==> config.mk <==
export PLATFORM = ihp-sg13g2
export DESIGN_NAME = timer_a_ccr
export DESIGN_NICKNAME = d
export VERILOG_FILES = /design/src/rtl/timer_a_ccr_pkg.sv /design/src/rtl/timer_a_ccr_chan.sv /design/src/rtl/timer_a_ccr.sv
export SDC_FILE = /design/constraint.sdc
export NUM_CORES = 1
export LEC_CHECK = 0
export BUFFER_PORTS_ARGS = -buffer_cell sg13g2_buf_2
export CAP_MARGIN = 0
export CORE_MARGIN = 25
export CORE_UTILIZATION = 40
export CTS_BUF_LIST = sg13g2_buf_8 sg13g2_buf_16
export DETAILED_ROUTE_END_ITERATION = 16
export GPL_TIMING_DRIVEN = 0
export PLACE_DENSITY = 0.64
export SLEW_MARGIN = 10
export SYNTH_ARGS = -nofsm -noshare
export SYNTH_HDL_FRONTEND = slang
export SYNTH_SLANG_ARGS = --single-unit
==> constraint.sdc <==
create_clock -name i_clk -period 1.1 [get_ports i_clk]
set_input_delay 0.055 -clock i_clk [delete_from_list [all_inputs] [get_ports i_clk]]
set_output_delay 0.055 -clock i_clk [all_outputs]
set_load 0.05 [all_outputs]
==> src/rtl/timer_a_ccr_pkg.sv <==
// Shared definitions for the TIMER_A capture/compare stage: CCTL field
// positions, output-mode and capture-edge codes, and bus address decode.
package timer_a_pkg;

  typedef enum logic [2:0] {
    OM_OUTBIT  = 3'b000,
    OM_SET     = 3'b001,
    OM_TOGGLE  = 3'b010,
    OM_RESET   = 3'b011,
    OM_RST_SET = 3'b100,
    OM_SET_RST = 3'b101
  } outmod_e;

  localparam logic [1:0] CM_NONE = 2'b00;
  localparam logic [1:0] CM_RISE = 2'b01;
  localparam logic [1:0] CM_FALL = 2'b10;
  localparam logic [1:0] CM_BOTH = 2'b11;

  localparam int CCTL_CAP        = 0;
  localparam int CCTL_CM_LSB     = 1;
  localparam int CCTL_OUTMOD_LSB = 3;
  localparam int CCTL_OUT        = 6;
  localparam int CCTL_CCIE       = 7;

  // Even addresses are CCTLn, odd are CCRn; the channel is addr >> 1.
  function automatic int addr_chan(input int addr);
    return addr >> 1;
  endfunction

  function automatic logic addr_is_ccr(input int addr);
    return (addr % 2) == 1;
  endfunction

endpackage

==> src/rtl/timer_a_ccr_chan.sv <==
// One capture/compare channel: CCTL/CCR registers, cci synchronizer and
// edge detect, waveform output and flags.
// Optional: TIMER_A_CCR_SHADOW_EN buffers compare-mode CCR writes in a
// shadow register that loads into the active CCR on the next zero event.
module timer_a_ccr_chan
  import timer_a_pkg::*;
#(
  parameter int TA_W = 8
) (
  input  logic            i_clk,
  input  logic            i_rst,
  input  logic [TA_W-1:0] i_ta,
  input  logic            i_step,
  input  logic            i_zero,
  input  logic            i_cci,
  input  logic            i_we_cctl,
  input  logic            i_we_ccr,
  input  logic [7:0]      i_wdata,
  input  logic            i_clr_ifg,
  output logic [7:0]      o_cctl,
  output logic [7:0]      o_ccr,
  output logic            o_out,
  output logic            o_ccifg,
  output logic            o_cov,
  output logic            o_irq
);

  logic [7:0]      cctl;
  logic [TA_W-1:0] ccr;
  logic [TA_W-1:0] ccr_vis;
  logic            sync1, sync2, prev;
  logic            cap, rise, fall, cap_evt, match;
  logic [1:0]      cm;
  outmod_e         outmod;

  assign cap    = cctl[CCTL_CAP];
  assign cm     = cctl[CCTL_CM_LSB +: 2];
  assign outmod = outmod_e'(cctl[CCTL_OUTMOD_LSB +: 3]);
  assign rise   = sync2 & ~prev;
  assign fall   = ~sync2 & prev;
  assign cap_evt = cap & ((rise & (cm == CM_RISE || cm == CM_BOTH)) |
                          (fall & (cm == CM_FALL || cm == CM_BOTH)));
  // Only a fresh count value can match, so a stalled timer never re-fires.
  assign match  = ~cap & i_step & (i_ta == ccr);

  // Two-flop synchronizer plus history flop for edge decode.
  always_ff @(posedge i_clk) begin
    if (i_rst) {sync1, sync2, prev} <= '0;
    else       {sync1, sync2, prev} <= {i_cci, sync1, sync2};
  end

  // Control register.
  always_ff @(posedge i_clk) begin
    if (i_rst)          cctl <= '0;
    else if (i_we_cctl) cctl <= i_wdata;
  end

`ifdef TIMER_A_CCR_SHADOW_EN
  logic [TA_W-1:0] shadow;

  // Capture loads both copies; compare-mode writes wait in the shadow
  // until the count wraps through zero.
  always_ff @(posedge i_clk) begin
    if (i_rst) begin
      ccr    <= '0;
      shadow <= '0;
    end else if (cap_evt) begin
      ccr    <= i_ta;
      shadow <= i_ta;
    end else begin
      if (i_we_ccr)             shadow <= i_wdata[TA_W-1:0];
      if (i_we_ccr && cap)      ccr    <= i_wdata[TA_W-1:0];
      else if (i_zero && !cap)  ccr    <= shadow;
    end
  end
  assign ccr_vis = shadow;
`else
  // Capture has priority over a same-cycle bus write.
  always_ff @(posedge i_clk) begin
    if (i_rst)         ccr <= '0;
    else if (cap_evt)  ccr <= i_ta;
    else if (i_we_ccr) ccr <= i_wdata[TA_W-1:0];
  end
  assign ccr_vis = ccr;
`endif

  // Interrupt flag: a set event beats a same-cycle clear.
  always_ff @(posedge i_clk) begin
    if (i_rst)                o_ccifg <= 1'b0;
    else if (match | cap_evt) o_ccifg <= 1'b1;
    else if (i_clr_ifg)       o_ccifg <= 1'b0;
  end

  // Overflow: capture on an unserviced flag; cleared by leaving capture mode.
  always_ff @(posedge i_clk) begin
    if (i_rst)                                   o_cov <= 1'b0;
    else if (cap_evt && o_ccifg)                 o_cov <= 1'b1;
    else if (i_we_cctl && !i_wdata[CCTL_CAP])    o_cov <= 1'b0;
  end

  // Waveform output per OUTMOD; match wins over zero in the PWM modes.
  always_ff @(posedge i_clk) begin
    if (i_rst) o_out <= 1'b0;
    else begin
      case (outmod)
        OM_SET:     if (match) o_out <= 1'b1;
        OM_TOGGLE:  if (match) o_out <= ~o_out;
        OM_RESET:   if (match) o_out <= 1'b0;
        OM_RST_SET: if (match) o_out <= 1'b0; else if (i_zero) o_out <= 1'b1;
        OM_SET_RST: if (match) o_out <= 1'b1; else if (i_zero) o_out <= 1'b0;
        default:    o_out <= cctl[CCTL_OUT];  // OM_OUTBIT and reserved codes
      endcase
    end
  end

  // Zero-extended readback of the visible CCR.
  always_comb begin
    o_ccr = '0;
    o_ccr[TA_W-1:0] = ccr_vis;
  end

  assign o_cctl = cctl;
  assign o_irq  = o_ccifg & cctl[CCTL_CCIE];

endmodule

==> src/rtl/timer_a_ccr.sv <==
// TIMER_A capture/compare block: count step/zero detect, register bus
// decode and read mux, channel array, combined interrupt request.
// Optional: TIMER_A_CCR_SHADOW_EN (see timer_a_ccr_chan).
module timer_a_ccr
  import timer_a_pkg::*;
#(
  parameter  int N_CH = 2,
  parameter  int TA_W = 8,
  localparam int AW   = (N_CH == 1) ? 1 : $clog2(2 * N_CH)
) (
  input  logic            i_clk,
  input  logic            i_rst,
  input  logic [TA_W-1:0] i_TA,
  input  logic [N_CH-1:0] i_cci,
  input  logic            i_we,
  input  logic [AW-1:0]   i_addr,
  input  logic [7:0]      i_wdata,
  input  logic [N_CH-1:0] i_clr_ifg,
  output logic [7:0]      o_rdata,
  output logic [N_CH-1:0] o_out,
  output logic [N_CH-1:0] o_ccifg,
  output logic [N_CH-1:0] o_cov,
  output logic            o_irq
);

  logic [TA_W-1:0]           ta_q;
  logic                      step, zero, is_ccr;
  int                        sel_ch;
  logic [N_CH-1:0][7:0]      cctl_rd, ccr_rd;
  logic [N_CH-1:0]           irq_req;

  // Previous count, so a held count produces no events.
  always_ff @(posedge i_clk) begin
    if (i_rst) ta_q <= '0;
    else       ta_q <= i_TA;
  end

  assign step   = (i_TA != ta_q);
  assign zero   = step & (i_TA == '0);
  assign sel_ch = addr_chan(int'(i_addr));
  assign is_ccr = addr_is_ccr(int'(i_addr));

  for (genvar g = 0; g < N_CH; g++) begin : g_ch
    timer_a_ccr_chan #(.TA_W(TA_W)) u_chan (
      .i_clk     (i_clk),
      .i_rst     (i_rst),
      .i_ta      (i_TA),
      .i_step    (step),
      .i_zero    (zero),
      .i_cci     (i_cci[g]),
      .i_we_cctl (i_we && !is_ccr && sel_ch == g),
      .i_we_ccr  (i_we &&  is_ccr && sel_ch == g),
      .i_wdata   (i_wdata),
      .i_clr_ifg (i_clr_ifg[g]),
      .o_cctl    (cctl_rd[g]),
      .o_ccr     (ccr_rd[g]),
      .o_out     (o_out[g]),
      .o_ccifg   (o_ccifg[g]),
      .o_cov     (o_cov[g]),
      .o_irq     (irq_req[g])
    );
  end

  // Read mux; addresses beyond the last channel read as zero.
  always_comb begin
    o_rdata = '0;
    for (int n = 0; n < N_CH; n++)
      if (sel_ch == n) o_rdata = is_ccr ? ccr_rd[n] : cctl_rd[n];
  end

  assign o_irq = |irq_req;

endmodule
==> out/metrics.yaml <==
status:
  status: "finished, violations left"
  violations: "negative setup slack"
worst_hold_path:
  hold_path_class: "input port to flip-flop"
  hold_path_depth: 2
  hold_start: "i_cci[0]"
  min_to: "g_ch[0].u_chan.sync1"
timing:
  worstMarginPinSlew_ns: 0.343
  hold_violations: 0
  setup-violations-final: 4
  max_freq_mhz: 789
  timing.slew.headroom: 0.863
  setup_slack_ns: -0.168
  final.min_clock_period_ns: 1.27
  fin_crit_sh: 1.15
  rsz0062_at_grt: "yes"
  fin_skew_ns: 0.00242
  report.final.slew_viol_count: 0
  drv_fanout: 0
synthesis:
  synthCells: 315
  yosysTopAreaCell: "dfrbpq_1"
  synth_most_common_cell: "dfrbpq_1"
  yosysTopAreaCellShare: 0.466
  synthTopCellsByCount: "52 x dfrbpq_1, 42 x nand2_1, 27 x nor2_1"
  ys_seq_area_frac: 0.466
  synth_area_leaders: "dfrbpq_1 47%, mux4_1 5.6%, nand2_1 5.6%"
  yosysWarningCount: 1
  avgSynthCellArea_sq_um: 17.4
  synth_area_sq_um: 5470
  yosysUniqueCellTypes: 28
  synth-main-ff-cell: "dfrbpq_1"
  synth_seq_cells: 52
placement:
  preCtsSetupSlack_ns: -0.388
  place.gp.congestion: 0.474
  hpwl_mm: 9.28
  port_buffers: 30
drt:
  via_per_inst: 5.78
  vias: 2496
  post_drt_wl_per_cell_um: 28.3
  dr.pass1.iters: 4
  ant_nets: 0
  drt-initial-drc-count: 148
  drc_errors: 0
  routed_wl_mm: 12.2
die:
  io_pins: 40
  die_h_um: 167
  core_sq_um: 13200
  initial_utilization: 0.415
  well_tap_count: 0
  rows: 30
  die_area_sq_um: 27900
  dieWidth_um: 167
worst_setup_path:
  cp_data_required_time_ns: 1.13
  critPathKind: "flip-flop to flip-flop"
  crit_start: "g_ch[0].u_chan.o_ccr[5]"
  rrSetupSlack_ns: -0.17
  worstReg2RegStart: "g_ch[0].u_chan.o_ccr[5]"
  cp-end-kind: "flip-flop"
  reg2reg_depth: 6
  cp.arrival_ns: 1.30
  cp-start-kind: "flip-flop"
  path_max_fanout: 4
  r2r_end: "g_ch[0].u_chan.o_out"
global_route:
  grt_overflow_total: 0
  grtUsageTotal: 0.0594
  grt_pass1_vias: 2565
  grt_pass1_wl_mm: 18.5
  grt_start_max_net_pins: 9
  antenna_found_initial: 0
finish:
  multi_input_area_sq_um: 2580
  n_antenna_cell: 0
  regArea_sq_um: 2560
  nets: 455
  n_fill_cell: 797
  area_growth_pct: 21.6
  drive_above_1_share: 0.181
pwr:
  power_mw: 4.20
  powerDensity_nw_per_um2: 632
  p_leak_nw: 435
  peakVddDrop_uv: 5130
clock_tree:
  clk_latency_ns: 0.17
  numCtsBuffers: 9
  cts_tree: "built"
  htreeDepth: 3
  cts.path.max_buffers: 2
  clkTransAtPathRegs_ns: 0.03
  cts-root-buf: "buf_8"
  cts.sinks: 52
run:
  drv_cap: 0
==> area by class of cell <==
type                       instances  area share
multi-input combinational        229       0.388
clock buffer                       9      0.0319
timing repair buffer              55      0.0786
clock inverter                     4     0.00327
sequential                        52       0.385
inverter                           5     0.00409
tie                               52      0.0567
buffer                            26      0.0524
==> cell usage in the layout (no fill, tap or decap), drive strengths merged <==
cell type and instances:
nor2 27, or4 2, dfrbpq 52, and2 9
nor4 5, a21o 2, xor2 14, nor3 23
tiehi 52, nand2 42, a221oi 14, a22oi 1
nand3 2, xnor2 10, nand3b 3, inv 9
dlygate4sd3 1, o21ai 5, mux2 9, nor2b 26
nand2b 3, buf 89, nand4 2, mux4 8
a21oi 22
==> sequential cells by signal, indices dropped and copies added (netlist names) <==
name	cells
g_ch.u_chan.o_ccifg	2
g_ch.u_chan.o_ccr	16
g_ch.u_chan.o_cctl	16
g_ch.u_chan.o_cov	2
g_ch.u_chan.o_out	2
g_ch.u_chan.prev	2
g_ch.u_chan.sync1	2
g_ch.u_chan.sync2	2
ta_q	8
==> per-stage QoR <==
step,setup TNS [ns],cells,hold WS [ns],utilization,area (sq um)
final,-0.335,432,0.0294,0.505,6650
after global routing,-0.662,432,0.0105,0.505,6650
after CTS,-0.295,428,0.0132,0.497,6550
after detailed placement,-9.60,411,0.193,0.472,6220
after global placement,-1.54,396,0.191,0.464,6110
after floorplan,-0.0129,366,0.145,-,5840
==> report_power, final <==
part,switching (mW),internal [mW],total (mW)
Clock,0.492,0.614,1.11
Combinational,0.223,0.201,0.424
Sequential,0.0330,2.64,2.67
==> timing repair <==
| item | 4_1_cts | 5_1_grt |
|---|---|---|
| pin swaps | 1 | 5 |
| setup endpoints to repair | 41 | 37 |
| hold buffers | 1 | 0 |
| gates resized for setup | 18 | 14 |
| setup buffers | 3 | 7 |
| hold endpoints to repair | 1 | 0 |
==> cell families after synthesis <==
group,share of synthesized area
mux,0.0856
buf+inv,0.0707
xor+xnor,0.0637
other cells,0.00133
compound gates,0.0886
flops,0.466
simple gates,0.224
==> worst max path at each step <==
stage	endpoint	slack [ns]	depth (start not counted)
final	g_ch[0].u_chan.o_out	-0.17	6
after global routing	g_ch[0].u_chan.o_out	-0.25	6
after CTS	g_ch[0].u_chan.o_out	-0.17	6
after detailed placement	g_ch[1].u_chan.o_ccr[6]	-0.39	8
after global placement	g_ch[0].u_chan.o_out	-0.22	6
after floorplan	g_ch[0].u_chan.o_out	-0.01	6
==> per-layer routing <==
layer,wire length (um),up-vias,GRT usage
Metal1,-,1312,-
Metal2,6530,1137,0.149
Metal4,381,2,0.000952
Metal3,5280,45,0.0940
Metal5,10,-,0
==> critical path: stages (launching register included) <==
cell and delay [ns]:
dfrbpq_2 0.20, xor2_1 0.12, nor4_2 0.14, nand4_1 0.13, or4_1 0.26, mux2_1 0.15
a221oi_1 0.13
(Power assumes the default switching activity.)
